<file path="config.mk">
export PLATFORM = asap7
export DESIGN_NAME = clkmgr_ce_gen_flat
export DESIGN_NICKNAME = d
export VERILOG_FILES = /design/src/rtl/clkmgr_pkg.sv /design/src/rtl/clkmgr_ce_gen_if.sv /design/src/rtl/clkmgr_ce_div.sv /design/src/rtl/clkmgr_ce_gen.sv /design/src/flat_wrapper.sv
export SDC_FILE = /design/constraint.sdc
export NUM_CORES = 1
export LEC_CHECK = 0
export ABC_AREA = 1
export BUFFER_PORTS_ARGS = -buffer_cell BUFx2_ASAP7_75t_R
export CORE_MARGIN = 1.2
export CORE_UTILIZATION = 50
export CORNER = TC
export DETAILED_ROUTE_END_ITERATION = 10
export HOLD_SLACK_MARGIN = 8.0
export PLACE_DENSITY_LB_ADDON = 0.25
export REMOVE_ABC_BUFFERS = 1
export SYNTH_ARGS = -nofsm -noshare
export SYNTH_HDL_FRONTEND = slang
export SYNTH_SLANG_ARGS = --single-unit
</file>
<file path="constraint.sdc">
# times in ps, capacitances in fF
create_clock -name clk -period 251 [get_ports clk]
set_input_delay 25.1 -clock clk [delete_from_list [all_inputs] [get_ports clk]]
set_output_delay 25.1 -clock clk [all_outputs]
set_load 10 [all_outputs]
</file>
<file path="src/rtl/clkmgr_pkg.sv">
// Shared types and helpers for the clock manager.
// Purely declarative; no latency and no backpressure.
// State encoding, channel limit and divide normalisation live here.
package clkmgr_pkg;

    localparam int MAX_OUT = 8;
    localparam int SEL_W   = $clog2(MAX_OUT);

    typedef enum logic [1:0] {
        RESET   = 2'd0,
        LOCKING = 2'd1,
        LOCKED  = 2'd2
    } clk_state_t;

    // A programmed divide of 0 behaves like 1: enable every cycle.
    function automatic int unsigned eff_div(input int unsigned div);
        return (div == 0) ? 1 : div;
    endfunction

endpackage

</file>
<file path="src/rtl/clkmgr_ce_gen_if.sv">
// Divide-reconfiguration port of the clock manager.
// Handshake completes on an edge with cfg_valid and cfg_ready both high.
// Requester holds fields stable while cfg_ready is low.
interface clkmgr_ce_gen_if
    import clkmgr_pkg::*;
#(
    parameter int CNT_W = 8
);
    logic             cfg_valid;
    logic             cfg_ready;
    logic [SEL_W-1:0] cfg_sel;
    logic [CNT_W-1:0] cfg_div;
    logic             cfg_err;

    modport master (output cfg_valid, cfg_sel, cfg_div, input cfg_ready, cfg_err);
    modport slave  (input cfg_valid, cfg_sel, cfg_div, output cfg_ready, cfg_err);
endinterface

</file>
<file path="src/rtl/clkmgr_ce_div.sv">
// One clock-enable channel: divide register plus reloading down-counter.
// ce is a decode of registered state; a new divide takes effect after clr.
// No backpressure; load and clr are single-cycle strobes from the manager.
module clkmgr_ce_div
    import clkmgr_pkg::*;
#(
    parameter int               CNT_W   = 8,
    parameter logic [CNT_W-1:0] DIV_RST = '0
) (
    input  logic             clk,
    input  logic             rst_n,
    input  logic             en,
    input  logic             clr,
    input  logic             load,
    input  logic [CNT_W-1:0] load_div,
    output logic             ce
);
    logic [CNT_W-1:0] div;
    logic [CNT_W-1:0] cnt;
    logic [CNT_W-1:0] reload;

    assign reload = CNT_W'(eff_div(32'(div)) - 32'd1);
    assign ce     = en && (cnt == '0);

    always_ff @(posedge clk or negedge rst_n) begin
        if (!rst_n) begin
            div <= DIV_RST;
            cnt <= '0;
        end else begin
            if (load) begin
                div <= load_div;
            end
            // Holding at zero outside LOCKED makes every channel fire on the first locked cycle.
            if (clr) begin
                cnt <= '0;
            end else if (en) begin
                cnt <= (cnt == '0) ? reload : cnt - CNT_W'(1);
            end
        end
    end
endmodule

</file>
<file path="src/rtl/clkmgr_ce_gen.sv">
// Clock manager: lock sequencing, held-off downstream reset, NUM_OUT divided enables.
// locked after LOCK_CYCLES edges in LOCKING; rst_out_n RST_HOLD edges later.
// cfg held pending while not LOCKED; CLKMGR_LOSS_CNT_EN adds lock_loss_cnt.
module clkmgr_ce_gen
    import clkmgr_pkg::*;
#(
    parameter int                       NUM_OUT     = 2,
    parameter int                       CNT_W       = 8,
    parameter logic [NUM_OUT*CNT_W-1:0] DIV_INIT    = {8'd4, 8'd10},
    parameter int                       LOCK_CYCLES = 64,
    parameter int                       RST_HOLD    = 16
) (
    input  logic               clk,
    input  logic               rst_n,
    input  logic               rst,
    input  logic               pwrdwn,
    clkmgr_ce_gen_if.slave     cfg,
    output logic [NUM_OUT-1:0] ce,
    output logic               locked,
    output logic               rst_out_n
`ifdef CLKMGR_LOSS_CNT_EN
    ,
    output logic [7:0]         lock_loss_cnt
`endif
);
    localparam int LCK_W = $clog2(LOCK_CYCLES + 1);
    localparam int HLD_W = $clog2(RST_HOLD + 1);

    clk_state_t       state;
    clk_state_t       state_nxt;
    logic [LCK_W-1:0] lock_cnt;
    logic [HLD_W-1:0] hold_cnt;
    logic             soft_rst;
    logic             xfer;
    logic             sel_ok;
    logic             cfg_hit;
    logic             cfg_err_q;
    logic             ch_clr;

    assign soft_rst      = rst || pwrdwn;
    assign locked        = (state == LOCKED);
    assign cfg.cfg_ready = locked;
    assign cfg.cfg_err   = cfg_err_q;
    // Manager reset wins over a handshake landing on the same edge.
    assign xfer          = cfg.cfg_valid && locked && !soft_rst;
    assign sel_ok        = ({1'b0, cfg.cfg_sel} < (SEL_W + 1)'(NUM_OUT));
    assign cfg_hit       = xfer && sel_ok;
    assign ch_clr        = (state_nxt != LOCKED);

    always_comb begin
        state_nxt = state;
        if (soft_rst) begin
            state_nxt = RESET;
        end else begin
            case (state)
                RESET:   state_nxt = LOCKING;
                LOCKING: if (lock_cnt == LCK_W'(LOCK_CYCLES - 1)) state_nxt = LOCKED;
                LOCKED:  if (cfg_hit) state_nxt = LOCKING;
                default: state_nxt = RESET;
            endcase
        end
    end

    always_ff @(posedge clk or negedge rst_n) begin
        if (!rst_n) begin
            state     <= RESET;
            lock_cnt  <= '0;
            hold_cnt  <= '0;
            rst_out_n <= 1'b0;
            cfg_err_q <= 1'b0;
        end else begin
            state     <= state_nxt;
            cfg_err_q <= xfer && !sel_ok;

            if (state == LOCKING && state_nxt == LOCKING) begin
                lock_cnt <= lock_cnt + LCK_W'(1);
            end else begin
                lock_cnt <= '0;
            end

            // rst_out_n drops on the same edge as locked, rises RST_HOLD edges after it.
            if (state_nxt != LOCKED) begin
                rst_out_n <= 1'b0;
                hold_cnt  <= '0;
            end else if (locked && !rst_out_n) begin
                if (hold_cnt == HLD_W'(RST_HOLD - 1)) begin
                    rst_out_n <= 1'b1;
                end else begin
                    hold_cnt <= hold_cnt + HLD_W'(1);
                end
            end
        end
    end

`ifdef CLKMGR_LOSS_CNT_EN
    always_ff @(posedge clk or negedge rst_n) begin
        if (!rst_n) begin
            lock_loss_cnt <= 8'd0;
        end else if (locked && soft_rst && lock_loss_cnt != 8'hFF) begin
            lock_loss_cnt <= lock_loss_cnt + 8'd1;
        end
    end
`endif

    for (genvar i = 0; i < NUM_OUT; i++) begin : g_ch
        clkmgr_ce_div #(
            .CNT_W   (CNT_W),
            .DIV_RST (DIV_INIT[i*CNT_W +: CNT_W])
        ) u_div (
            .clk      (clk),
            .rst_n    (rst_n),
            .en       (locked),
            .clr      (ch_clr),
            .load     (cfg_hit && (cfg.cfg_sel == SEL_W'(i))),
            .load_div (cfg.cfg_div),
            .ce       (ce[i])
        );
    end
endmodule

</file>
<file path="src/flat_wrapper.sv">
// flat-port wrapper written by rule: the top's interface ports become plain ports
module clkmgr_ce_gen_flat import clkmgr_pkg::*;
#(
    parameter int                       NUM_OUT     = 2,
    parameter int                       CNT_W       = 8,
    parameter logic [NUM_OUT*CNT_W-1:0] DIV_INIT    = {8'd4, 8'd10},
    parameter int                       LOCK_CYCLES = 64,
    parameter int                       RST_HOLD    = 16
)
  (clk, rst_n, rst, pwrdwn, ce, locked, rst_out_n, cfg_cfg_valid, cfg_cfg_sel, cfg_cfg_div, cfg_cfg_ready, cfg_cfg_err);
  clkmgr_ce_gen_if #(.CNT_W(CNT_W)) cfg_i ();
  input  logic clk;
  input  logic rst_n;
  input  logic rst;
  input  logic pwrdwn;
  output logic [NUM_OUT-1:0] ce;
  output logic locked;
  output logic rst_out_n;
  input wire logic [$bits(cfg_i.cfg_valid)-1:0] cfg_cfg_valid;
  input wire logic [$bits(cfg_i.cfg_sel)-1:0] cfg_cfg_sel;
  input wire logic [$bits(cfg_i.cfg_div)-1:0] cfg_cfg_div;
  output wire logic [$bits(cfg_i.cfg_ready)-1:0] cfg_cfg_ready;
  output wire logic [$bits(cfg_i.cfg_err)-1:0] cfg_cfg_err;
  assign cfg_i.cfg_valid = cfg_cfg_valid;
  assign cfg_i.cfg_sel = cfg_cfg_sel;
  assign cfg_i.cfg_div = cfg_cfg_div;
  assign cfg_cfg_ready = cfg_i.cfg_ready;
  assign cfg_cfg_err = cfg_i.cfg_err;
  clkmgr_ce_gen #(.NUM_OUT(NUM_OUT), .CNT_W(CNT_W), .DIV_INIT(DIV_INIT), .LOCK_CYCLES(LOCK_CYCLES), .RST_HOLD(RST_HOLD)) u_core (.clk(clk), .rst_n(rst_n), .rst(rst), .pwrdwn(pwrdwn), .cfg(cfg_i), .ce(ce), .locked(locked), .rst_out_n(rst_out_n));
endmodule
</file>
==> insert_results.sql, run 1 <==
INSERT INTO impl_metrics (metric_group, metric, value, unit) VALUES
('pwr', 'power.static_leakage', '64.1', 'nW'),
('run', 'cap_viol_max_count', '0', ''),
('finish', 'nFillCells', '404', ''),
('finish', 'multi_input_comb_area', '22.2', 'um^2'),
('logic_synthesis', 'synthesis.instances', '294', ''),
('placement', 'place_congestion', '0.525', ''),
('finish', 'leading_cell_type_in_the_layout_fill_and_taps_excluded', 'BUFx3', ''),
('timing', 'grt_setup_unrepaired', 'true', ''),
('clock_network', 'clk_path_buf_depth', '2', ''),
('clock_network', 'cts_inserted_buffers', '5', ''),
('worst_setup_path', 'critical_path_class', 'reg -> reg', ''),
('detailed_routing', 'drc_errors_left', '0', ''),
('timing', 'setup_ws_post_layout', '-24.9', 'ps'),
('die', 'placeableCoreArea', '80.8', 'um^2'),
('detailed_routing', 'drt_pre_antenna_iters', '4', ''),
('logic_synthesis', 'synthDominantAreaCellType', 'DFFASRHQNx1', ''),
('worst_setup_path', 'worst-path-max-fanout', '6', ''),
('clock_network', 'tritoncts_clock_tree', 'built', ''),
('outcome', 'violations', 'setup timing', ''),
('die', 'floorplan.die.width', '11.6', 'um'),
('finish', 'share_of_layout_cells_above_drive_strength_1', '44.1', '%'),
('finish', 'design_area', '60.3', 'um^2'),
('clock_network', 'path_clk_slew', '45', 'ps'),
('logic_synthesis', 'synth_seq_area_share', '43.4', '%'),
('logic_synthesis', 'synthesis.area', '41.9', 'um^2'),
('timing', 'tightestPinTransition', '89.7', 'ps'),
('pwr', 'worst_ir_drop_vdd', '2.23', 'mV'),
('logic_synthesis', 'synth_top_area_share', '43.4', '%'),
('detailed_routing', 'finalWirelength', '871', 'um'),
('finish', 'layout.area.seq', '18.2', 'um^2'),
('timing', 'final-hold-violation-count', '0', ''),
('timing', 'fin_worst_skew', '7.25', 'ps'),
('worst_setup_path', 'critical_path.top_delay_family', 'simple AND/OR/NAND/NOR gates', ''),
('detailed_routing', 'antenna_violating_nets_post_route', '0', ''),
('worst_setup_path', 'worstSetupEndpointType', 'flop', ''),
('global_route', 'grt_pass1_wl', '1410', 'um'),
('worst_setup_path', 'cp_cell_sequence', 'NAND2x1 > NOR2x1 > NAND2x2 > BUFx3 > OAI21x1 > NOR3x1 > BUFx3 > XOR2x2 > OAI21x1', ''),
('clock_network', 'numClockSinks', '48', ''),
('pwr', 'power-per-cell-area', '4750', 'mW/mm^2'),
('timing', 'finalWorstPathRequiredPeriod', '276', 'ps'),
('global_route', 'largest_net_degree_at_the_start_of_global_routing', '23', ''),
('placement', 'placed_cell_areas', '52.2', 'um^2'),
('worst_setup_path', 'crit_path_buf_inv_count', '2', ''),
('global_route', 'grt-ovfl-total', '0', ''),
('detailed_routing', 'initialDrtViolationCount', '33', ''),
('timing', 'slew-limit-headroom', '72.0', '%'),
('clock_network', 'clkLatencyLatePin', '59', 'ps'),
('worst_setup_path', 'cp-start-kind', 'flop', ''),
('placement', 'dp_hpwl', '594', 'um'),
('finish', 'nets', '496', ''),
('outcome', 'outcome', 'finished, violations left', ''),
('timing', 'final-setup-viol-count', '39', ''),
('die', 'die_h', '11.6', 'um'),
('timing', 'final.period_utilization', '110', '%'),
('detailed_routing', 'post_drt_via_cell_ratio', '6.01', ''),
('worst_setup_path', 'cp_data_required_time', '294', 'ps'),
('logic_synthesis', 'total_number_of_yosys_warnings', '1', ''),
('worst_setup_path', 'worstPathArrival', '318', 'ps'),
('clock_network', 'clockRootBuffer', 'BUFx2', ''),
('global_route', 'number_of_global_route_vias_before_repair', '3077', ''),
('die', 'floorplan.initialDensity', '51.8', '%'),
('worst_setup_path', 'worst_path_max_delay_cell', 'DFFASRHQNx1', ''),
('global_route', 'track_usage', '7.95', '%'),
('finish', 'most-common-layout-cells', 'BUFx3 (81), DFFASRHQNx1 (48), TIEHIx1 (48)', ''),
('logic_synthesis', 'post_synth_main_area_contributors', 'DFFASRHQNx1 (43%), OAI21x1 (8.9%), NAND2x1 (8.4%)', ''),
('placement', 'placement.io_buffers', '21', ''),
('hold_path', 'worst_hold_path_type', 'in -> reg', ''),
('logic_synthesis', 'number_of_distinct_library_cells_after_synthesis', '31', ''),
('die', 'fp.dieArea', '133', 'um^2'),
('logic_synthesis', 'postSynthRegisterBits', '48', ''),
('pwr', 'total_power', '0.000287', 'W');
-- worst register-to-register path, stage by stage (launching register included) --
cell	delay [ps]
DFFASRHQNx1	72
NAND2x1	21
NOR2x1	17
NAND2x2	19
BUFx3	22
OAI21x1	14
NOR3x1	31
BUFx3	27
XOR2x2	28
OAI21x1	13
-- logic make-up after synthesis --
group                     count (synthesis)  share of synthesized area (%)
other                                     1                          0.104
and+or+nand+nor                         128                           30.6
xor gates and xnor gates                  6                           2.30
AOI/OAI and AO/OA                        64                           17.1
buffers and inverters                    47                           6.44
DFF                                      48                           43.4
-- routing by layer --
metal / GRT usage [%] / routed length (um) / vias to the layer above
M6: 0 / 0 / 0
M1: - / - / 1288
M2: 18.0 / 296 / 1799
M7: 0 / 0 / -
M5: 1.80 / 13 / 0
M3: 17.2 / 475 / 186
M4: 1.51 / 85 / 15
-- metrics by stage --
| step | utilization [%] | hold slack (ps) | cells | setup WS, ps |
|---|---|---|---|---|
| CTS | 71.1 | 8.02 | 532 | -23.5 |
| detailed placement | 64.5 | 43.4 | 481 | -22.1 |
| global route | 74.7 | 13.7 | 547 | -37.6 |
| global placement | 64.5 | 42.9 | 481 | -18.5 |
| floorplan | - | -1.57 | 330 | -104 |
| finish | 74.7 | 16.4 | 547 | -24.9 |
-- report_power, final --
part / internal [W] / leakage, nW / total [W] / switching [W]
registers: 0.000139 / 7.55 / 0.000140 / 0.000000548
logic: 0.0000119 / 55.7 / 0.0000315 / 0.0000195
clock network: 0.0000426 / 0.793 / 0.000115 / 0.0000729
total: 0.000194 / 64.1 / 0.000287 / 0.0000929
-- sequential cells by signal, summed over array words and instances (netlist names) --
| signal | cells |
|---|---|
| u_core.hold_cnt | 5 |
| u_core.state | 2 |
| u_core.g_ch.u_div.cnt | 16 |
| u_core.cfg.cfg_err | 1 |
| u_core.rst_out_n | 1 |
| u_core.g_ch.u_div.div | 16 |
| u_core.lock_cnt | 7 |
-- cell usage after synthesis --
cell type / n
NOR2x2: 1
AND2x2: 5
NOR3x2: 1
INVx1: 34
NAND3x1: 2
AO21x1: 6
NOR2x1: 34
OAI22x1: 1
NAND2x1: 40
OA21x2: 14
AOI211x1: 1
OR3x1: 1
BUFx3: 2
BUFx12f: 1
AND5x1: 1
OA211x2: 1
OR2x2: 3
DFFASRHQNx1: 48
NOR3x1: 4
AND3x1: 9
BUFx6f: 1
AOI21x1: 9
OAI21x1: 32
INVx2: 2
TIEHIx1: 1
XOR2x2: 6
AND4x1: 5
NAND2x2: 3
NAND3x2: 2
OR4x1: 17
BUFx2: 7
-- repair_timing --
action                     4_1_cts  5_1_grt
hold endpoints to repair        37        1
gates cloned                     1        2
resized for setup               28       26
hold buffers                    22        1
pin swaps                       17       40
setup buffers                   20       12
setup endpoints to repair       41       42
-- final timing paths --
check / startpoint / end / depth (start not counted) / slack [ps]
setup / recovery: u_core.g_ch[1].u_div.cnt[4] / u_core.g_ch[1].u_div.cnt[3] / 9 / -25
hold / removal: rst / u_core.lock_cnt[6] / 4 / 16
setup reg to reg: u_core.g_ch[1].u_div.cnt[4] / u_core.g_ch[1].u_div.cnt[3] / 9 / -25
hold reg to reg: u_core.rst_out_n / u_core.rst_out_n / 1 / 57
max in group asynchronous: rst_n / u_core.g_ch[1].u_div.div[2] / 5 / 153
min in group asynchronous: rst_n / u_core.g_ch[0].u_div.cnt[2] / 5 / 20
-- final cells by class --
cell class / instances / share of cell area, %
Multi-Input combinational cell: 198 / 36.9
Sequential cell: 48 / 30.2
Timing Repair Buffer: 143 / 22.4
Tie cell: 48 / 3.48
Tap cell: 66 / 3.19
Inverter: 36 / 2.75
Clock buffer: 7 / 1.06
Clock inverter: 1 / 0.121
(Power assumes the default switching activity.)
==> inputs of run 2 (changes only) <==
--- a/config.mk
+++ b/config.mk
@@ -10,9 +10,10 @@
 export CORE_MARGIN = 1.2
 export CORE_UTILIZATION = 50
 export CORNER = TC
+export CTS_CLUSTER_SIZE = 16
 export DETAILED_ROUTE_END_ITERATION = 10
 export HOLD_SLACK_MARGIN = 8.0
-export PLACE_DENSITY_LB_ADDON = 0.25
+export PLACE_DENSITY = 0.73
 export REMOVE_ABC_BUFFERS = 1
 export SYNTH_ARGS = -nofsm -noshare
 export SYNTH_HDL_FRONTEND = slang
==> insert_results.sql, run 2 (synthesis results as in run 1) <==
INSERT INTO impl_metrics (metric_group, metric, value, unit) VALUES
('finish', 'nets', '495', ''),
('clock_network', 'cts_inserted_buffers', '5', ''),
('clock_network', 'tritoncts_clock_tree', 'built', ''),
('placement', 'place_congestion', '0.527', ''),
('worst_setup_path', 'cp_data_required_time', '291', 'ps'),
('worst_setup_path', 'critical_path_class', 'reg -> reg', ''),
('timing', 'setup_ws_post_layout', '-30.9', 'ps'),
('timing', 'final-hold-violation-count', '0', ''),
('run', 'cap_viol_max_count', '0', ''),
('placement', 'dp_hpwl', '592', 'um'),
('worst_setup_path', 'worst_r2r_path_depth', '9', ''),
('finish', 'syn_to_final_growth', '44.4', '%'),
('worst_setup_path', 'ff2ff_setup_slack', '-31', 'ps'),
('timing', 'fin_worst_skew', '7.09', 'ps'),
('detailed_routing', 'finalWirelength', '925', 'um'),
('detailed_routing', 'drt_pre_antenna_iters', '4', ''),
('die', 'die_h', '11.6', 'um'),
('global_route', 'grt-ovfl-total', '0', ''),
('global_route', 'largest_net_degree_at_the_start_of_global_routing', '25', ''),
('timing', 'timing.final.max_slew_violations', '0', ''),
('timing', 'tightestPinTransition', '115', 'ps'),
('worst_setup_path', 'worstSetupEndpointType', 'flop', ''),
('detailed_routing', 'via_count', '3267', ''),
('timing', 'timing.setup.tns', '-393', 'ps'),
('pwr', 'power_frac_seq', '47.7', '%'),
('timing', 'grt_setup_unrepaired', 'true', ''),
('pwr', 'power_report.internal_total', '0.000200', 'W'),
('finish', 'largest_registers', 'u_core.g_ch.u_div.cnt x16, u_core.g_ch.u_div.div x16, u_core.lock_cnt x7', ''),
('worst_setup_path', 'cp-start-kind', 'flop', ''),
('die', 'floorplan.initialDensity', '51.8', '%'),
('worst_setup_path', 'worstPathArrival', '321', 'ps'),
('detailed_routing', 'drc_errors_left', '0', ''),
('pwr', 'power.net_switching', '0.0000935', 'W'),
('detailed_routing', 'm3RoutedLength', '486', 'um'),
('outcome', 'outcome', 'finished, violations left', ''),
('hold_path', 'worst_hold_path_type', 'in -> reg', ''),
('timing', 'slew-limit-headroom', '63.9', '%'),
('clock_network', 'numClockSinks', '48', ''),
('die', 'fp.dieArea', '133', 'um^2'),
('pwr', 'power.static_leakage', '64.7', 'nW'),
('finish', 'n_antenna_cell', '0', ''),
('worst_setup_path', 'critical-path-top-cell-by-count', 'OAI21x1', ''),
('finish', 'share_of_layout_cells_above_drive_strength_1', '43.8', '%'),
('timing', 'final.period_utilization', '112', '%'),
('detailed_routing', 'post_drt_wl_per_cell', '1.69', 'um'),
('clock_network', 'clockRootBuffer', 'BUFx2', ''),
('timing', 'max_clock_freq', '3550', 'MHz'),
('pwr', 'combinationalPowerShare', '10.7', '%'),
('clock_network', 'path_clk_slew', '46', 'ps'),
('worst_setup_path', 'timing.critical_path.to', 'u_core.g_ch[1].u_div.cnt[3]', ''),
('finish', 'most-common-layout-cells', 'BUFx3 (75), DFFASRHQNx1 (48), TIEHIx1 (48)', ''),
('detailed_routing', 'initialDrtViolationCount', '53', ''),
('die', 'placeableCoreArea', '80.8', 'um^2'),
('pwr', 'power-per-cell-area', '4840', 'mW/mm^2'),
('worst_setup_path', 'setup.worst_path.start', 'u_core.g_ch[1].u_div.cnt[7]', ''),
('global_route', 'track_usage', '8.73', '%'),
('placement', 'placement.io_buffers', '21', ''),
('worst_setup_path', 'delay_of_the_slowest_cell_on_the_worst_path', '74', 'ps'),
('pwr', 'netSwitchingFraction', '31.9', '%'),
('worst_setup_path', 'cp_cell_sequence', 'NAND2x1 > NOR2x1 > NAND2x2 > BUFx6f > OAI21x1 > NOR3x1 > BUFx3 > XOR2x2 > OAI21x1', ''),
('worst_setup_path', 'worst_reg2reg_endpoint', 'u_core.g_ch[1].u_div.cnt[3]', ''),
('worst_setup_path', 'worst-path-max-fanout', '6', ''),
('worst_setup_path', 'r2r_start', 'u_core.g_ch[1].u_div.cnt[7]', ''),
('clock_network', 'clk_path_buf_depth', '2', ''),
('timing', 'final-setup-viol-count', '31', ''),
('finish', 'leading_cell_type_in_the_layout_fill_and_taps_excluded', 'BUFx3', ''),
('timing', 'finalWorstPathRequiredPeriod', '282', 'ps'),
('detailed_routing', 'top_layer', 'M5', ''),
('detailed_routing', 'wl_m4', '92', 'um'),
('global_route', 'grt_pass1_wl', '1520', 'um'),
('outcome', 'violations', 'setup timing', ''),
('global_route', 'number_of_global_route_vias_before_repair', '3170', ''),
('die', 'floorplan.die.width', '11.6', 'um'),
('pwr', 'total_power', '0.000293', 'W'),
('pwr', 'power.share.clock', '41.6', '%'),
('die', 'ios', '22', ''),
('detailed_routing', 'm2Wirelength', '331', 'um'),
('die', 'rows', '33', ''),
('pwr', 'worst_ir_drop_vdd', '1.96', 'mV'),
('detailed_routing', 'antenna_violating_nets_post_route', '0', ''),
('clock_network', 'clkLatencyLatePin', '59', 'ps'),
('clock_network', 'htree_levels', '2', ''),
('detailed_routing', 'post_drt_via_cell_ratio', '5.98', ''),
('worst_setup_path', 'worst_path_max_delay_cell', 'DFFASRHQNx1', '');
## run 2: per-layer routing
layer,GRT usage [%],vias up
M7,0,-
M6,0,0
M5,1.71,0
M4,1.89,18
M3,18.6,159
M2,20.2,1805
M1,-,1285
## run 2: worst min path at each step
stage	startpoint	end	cells after the start
2_1_floorplan	rst_n	u_core.g_ch[0].u_div.div[1]	0
3_3_place_gp	rst_n	u_core.g_ch[0].u_div.div[6]	1
3_5_place_dp	rst_n	u_core.g_ch[0].u_div.div[6]	1
4_1_cts	cfg_cfg_sel[2]	u_core.cfg.cfg_err	3
5_1_grt	cfg_cfg_sel[0]	u_core.g_ch[1].u_div.div[7]	4
6_report	cfg_cfg_sel[0]	u_core.g_ch[1].u_div.div[7]	4
## run 2: area by class of cell
type	count	area (um^2)
multi-input combinational	198	22.2
fill	389	20.3
sequential	48	18.2
timing repair buffer	142	13.6
tie	48	2.10
tap	66	1.92
inverter	36	1.68
clock buffer	7	0.714
clock inverter	1	0.0729
## run 2: what timing repair did
| action | 4_1_cts | 5_1_grt |
|---|---|---|
| setup buffers | 21 | 4 |
| hold buffers | 24 | 1 |
| hold endpoints to repair | 45 | 1 |
| gates cloned | 3 | 0 |
| gates resized for setup | 39 | 22 |
| setup endpoints to repair | 45 | 48 |
| pin swaps | 22 | 18 |
## run 2: critical path, delay by kind of cell (launching register included)
family	cells	cell delay, ps
AND/OR/NAND/NOR	4	85
AO/OA/AOI/OAI	2	26
XOR/XNOR	1	27
buffers and inverters	2	48
flip-flops	1	74
## run 2: power by group through the flow
stage	registers, W	logic [W]	clock network [W]
after floorplan	0.000145	0.0000105	0
after global placement	0.000145	0.0000236	0
after detailed placement	0.000145	0.0000237	0
after CTS	0.000140	0.0000303	0.000123
after global routing	0.000140	0.0000334	0.000130
final	0.000140	0.0000315	0.000122
## run 2: metrics by stage
step	util, %	cells	cell area, um^2	hold WS [ps]	setup WS [ps]
after floorplan	-	330	42.9	-1.57	-104
after detailed placement	65.1	485	52.6	53.4	-21.7
after CTS	72.9	541	58.9	8.26	-29.0
after global routing	74.9	546	60.5	11.7	-41.5
after global placement	65.1	485	52.6	51.6	-19.9
final	74.9	546	60.5	14.7	-30.9
==> inputs of run 3 (changes only) <==
--- a/config.mk
+++ b/config.mk
@@ -5,15 +5,13 @@
 export SDC_FILE = /design/constraint.sdc
 export NUM_CORES = 1
 export LEC_CHECK = 0
-export ABC_AREA = 1
 export BUFFER_PORTS_ARGS = -buffer_cell BUFx2_ASAP7_75t_R
-export CORE_MARGIN = 1.2
 export CORE_UTILIZATION = 50
 export CORNER = TC
 export CTS_CLUSTER_SIZE = 16
 export DETAILED_ROUTE_END_ITERATION = 10
 export HOLD_SLACK_MARGIN = 8.0
-export PLACE_DENSITY = 0.73
+export PLACE_DENSITY = 0.71
 export REMOVE_ABC_BUFFERS = 1
 export SYNTH_ARGS = -nofsm -noshare
 export SYNTH_HDL_FRONTEND = slang
==> constraint.sdc (replaced) <==
# times in ps, capacitances in fF
create_clock -name clk -period 330 [get_ports clk]
set_input_delay 33 -clock clk [delete_from_list [all_inputs] [get_ports clk]]
set_output_delay 33 -clock clk [all_outputs]
set_load 10 [all_outputs]
==> insert_results.sql, run 3 <==
INSERT INTO impl_metrics (metric_group, metric, value, unit) VALUES
('detailed_routing', 'm2Wirelength', '288', 'um'),
('worst_setup_path', 'r2r_start', 'u_core.lock_cnt[2]', ''),
('worst_setup_path', 'ff2ff_setup_slack', '11', 'ps'),
('detailed_routing', 'antenna_violating_nets_post_route', '0', ''),
('worst_setup_path', 'cp_data_required_time', '365', 'ps'),
('detailed_routing', 'post_drt_via_cell_ratio', '6.34', ''),
('clock_network', 'htree_levels', '2', ''),
('placement', 'post-place-cells', '413', ''),
('worst_setup_path', 'worstPathArrival', '354', 'ps'),
('die', 'die_h', '10.9', 'um'),
('die', 'placeableCoreArea', '76.5', 'um^2'),
('timing', 'timing.setup.tns', '0', 'ps'),
('timing', 'timing.final.max_slew_violations', '0', ''),
('finish', 'largest_registers', 'u_core.g_ch.u_div.cnt x16, u_core.g_ch.u_div.div x16, u_core.lock_cnt x7', ''),
('finish', 'most-common-layout-cells', 'DFFASRHQNx1 (48), TIEHIx1 (48), BUFx2 (47)', ''),
('finish', 'final_util', '63.6', '%'),
('worst_setup_path', 'critical_path_class', 'reg -> reg', ''),
('clock_network', 'tritoncts_clock_tree', 'built', ''),
('global_route', 'grt_use_m4', '1.97', '%'),
('logic_synthesis', 'synthDominantAreaCellType', 'DFFASRHQNx1', ''),
('timing', 'grt_setup_unrepaired', 'false', ''),
('finish', 'nets', '398', ''),
('pwr', 'power-per-cell-area', '4490', 'mW/mm^2'),
('die', 'floorplan.initialDensity', '51.6', '%'),
('global_route', 'grt_util_m2', '18.5', '%'),
('finish', 'n_antenna_cell', '0', ''),
('worst_setup_path', 'worstSetupEndpointType', 'flop', ''),
('detailed_routing', 'finalWirelength', '721', 'um'),
('logic_synthesis', 'synth_top_area_share', '46.1', '%'),
('run', 'cap_viol_max_count', '0', ''),
('logic_synthesis', 'synthesis.area', '39.5', 'um^2'),
('global_route', 'globalRoute.busiestLayer', 'M2', ''),
('placement', 'placement.io_buffers', '21', ''),
('detailed_routing', 'via_count', '2834', ''),
('detailed_routing', 'wl_m4', '51', 'um'),
('logic_synthesis', 'total_number_of_yosys_warnings', '1', ''),
('clock_network', 'path_clk_slew', '44', 'ps'),
('clock_network', 'cts_inserted_buffers', '5', ''),
('timing', 'final-setup-viol-count', '0', ''),
('pwr', 'worst_ir_drop_vdd', '1.70', 'mV'),
('finish', 'share_of_layout_cells_above_drive_strength_1', '32.1', '%'),
('logic_synthesis', 'synth_async_sr_flop_share', '100', '%'),
('placement', 'place_congestion', '0.533', ''),
('detailed_routing', 'm3RoutedLength', '363', 'um'),
('global_route', 'track_usage', '7.84', '%'),
('logic_synthesis', 'number_of_distinct_library_cells_after_synthesis', '34', ''),
('pwr', 'netSwitchingFraction', '31.0', '%'),
('logic_synthesis', 'synthesis.instances', '272', ''),
('timing', 'final.period_utilization', '96.6', '%'),
('timing', 'max_clock_freq', '3140', 'MHz'),
('hold_path', 'worst_hold_path_type', 'in -> async', ''),
('timing', 'fin_worst_skew', '7.90', 'ps'),
('pwr', 'power_report.internal_total', '0.000151', 'W'),
('clock_network', 'clkLatencyLatePin', '58', 'ps'),
('logic_synthesis', 'postSynthRegisterBits', '48', ''),
('die', 'ios', '22', ''),
('die', 'fp.dieArea', '119', 'um^2'),
('logic_synthesis', 'synthFlopType', 'DFFASRHQNx1', ''),
('logic_synthesis', 'post_synth_main_area_contributors', 'DFFASRHQNx1 (46%), AO21x1 (6.0%), NOR2x1 (4.9%)', ''),
('pwr', 'power.static_leakage', '41.3', 'nW'),
('pwr', 'power.share.clock', '39.7', '%'),
('logic_synthesis', 'syn_avg_cell_area', '0.145', 'um^2'),
('logic_synthesis', 'synth_seq_area_share', '46.1', '%'),
('timing', 'slew-limit-headroom', '52.7', '%'),
('clock_network', 'numClockSinks', '48', ''),
('global_route', 'grt-ovfl-total', '0', ''),
('clock_network', 'clockRootBuffer', 'BUFx2', ''),
('global_route', 'largest_net_degree_at_the_start_of_global_routing', '35', ''),
('timing', 'final-hold-violation-count', '0', ''),
('clock_network', 'clk_path_buf_depth', '2', ''),
('detailed_routing', 'initialDrtViolationCount', '56', ''),
('detailed_routing', 'post_drt_wl_per_cell', '1.61', 'um'),
('pwr', 'power_frac_seq', '50.6', '%'),
('logic_synthesis', 'yosys.cell_count.top_type', 'DFFASRHQNx1', ''),
('die', 'rows', '32', ''),
('finish', 'syn_to_final_growth', '23.2', '%'),
('global_route', 'number_of_global_route_vias_before_repair', '2655', ''),
('die', 'floorplan.die.width', '10.9', 'um'),
('pwr', 'combinationalPowerShare', '9.7', '%'),
('global_route', 'groute.layer.m3.usage', '15.9', '%'),
('worst_setup_path', 'worst_reg2reg_endpoint', 'u_core.g_ch[0].u_div.cnt[3]', ''),
('finish', 'final-instance-count-excl-fill', '447', ''),
('detailed_routing', 'drc_errors_left', '0', ''),
('worst_setup_path', 'cp-start-kind', 'flop', ''),
('worst_setup_path', 'worst-path-max-fanout', '9', ''),
('logic_synthesis', 'netlist_top_cells_count', 'DFFASRHQNx1 (48), INVx1 (29), AO21x1 (27), NOR2x1 (22), NAND2x1 (21)', ''),
('outcome', 'outcome', 'complete, no violations', ''),
('worst_setup_path', 'worst_r2r_path_depth', '5', ''),
('pwr', 'power.net_switching', '0.0000677', 'W'),
('detailed_routing', 'drt_pre_antenna_iters', '3', ''),
('global_route', 'grt_pass1_wl', '1230', 'um'),
('timing', 'tightestPinTransition', '151', 'ps'),
('placement', 'dp_hpwl', '550', 'um'),
('timing', 'finalWorstPathRequiredPeriod', '319', 'ps');
## run 3: cell count changes after synthesis, sizes merged, moves of 5 or more
cell   change
INV        -7
AND4       +5
OR3        +7
OR2        +5
AO21      +21
OR4       -13
NAND2     -21
OAI22     +10
OAI21     -29
NOR2      -13
AOI21      -8
AND2       +5
AND3       +7
## run 3: worst max-delay path, stage by stage (launching register included)
cell and delay [ps]:
DFFASRHQNx1 77, OR5x1 55, OR3x1 44, OR5x1 70, BUFx6f 35, OAI22x1 15
## run 3: power groups by stage
stage | Combinational (W) | Sequential (W) | Clock [W]
2_1_floorplan | 0.00000814 | 0.000115 | 0
5_1_grt | 0.0000227 | 0.000110 | 0.0000908
3_3_place_gp | 0.0000170 | 0.000115 | 0
4_1_cts | 0.0000208 | 0.000110 | 0.0000874
3_5_place_dp | 0.0000171 | 0.000115 | 0
6_report | 0.0000212 | 0.000110 | 0.0000867
## run 3: logic make-up after synthesis
group	share of synthesized area, %
buffers and inverters	5.13
xor gates and xnor gates	3.65
and+or+nand+nor	26.5
AOI/OAI and AO/OA	18.6
other	0.111
DFF	46.1
## run 3: cell type report
type	instances	area, um^2
Fill cell	423	27.8
Tie cell	48	2.10
Timing Repair Buffer	66	5.29
Multi-Input combinational cell	184	19.2
Clock buffer	7	0.642
Sequential cell	48	18.2
Tap cell	64	1.87
Clock inverter	1	0.0729
Inverter	29	1.27
## run 3: per-layer routing
layer / up-vias / share of wire [%]
M6: 0 / 0
M5: 0 / 2.5
M2: 1565 / 40
M3: 133 / 50
M4: 22 / 7.1
M1: 1114 / -
M7: - / 0
## run 3: how the worst max path moves through the flow
stage,startpoint,endpoint,slack (ps),cells past startpoint
3_3_place_gp,u_core.lock_cnt[2],u_core.g_ch[0].u_div.cnt[4],26,5
5_1_grt,u_core.lock_cnt[2],u_core.g_ch[0].u_div.cnt[3],4,5
2_1_floorplan,u_core.state[1],u_core.hold_cnt[0],-63,6
3_5_place_dp,u_core.lock_cnt[2],u_core.g_ch[0].u_div.cnt[3],22,5
6_report,u_core.lock_cnt[2],u_core.g_ch[0].u_div.cnt[3],11,5
4_1_cts,u_core.g_ch[0].u_div.cnt[0],ce[0],3,5
## run 3: per-stage QoR
stage	setup slack, ps	hold slack [ps]	power, W	instance area (um^2)
after detailed placement	21.9	59.4	0.000132	46.0
after global routing	3.80	9.96	0.000224	48.7
final	11.1	10.5	0.000218	48.7
after CTS	2.94	8.88	0.000219	48.1
after floorplan	-62.7	6.33	0.000123	40.8
after global placement	25.7	59.1	0.000132	46.0
## run 3: timing repair
action,CTS,global route
resized for setup,0,0
hold buffers,19,1
endpoints found under the hold margin,47,1
setup buffers,0,6
endpoints found under the setup margin,0,1
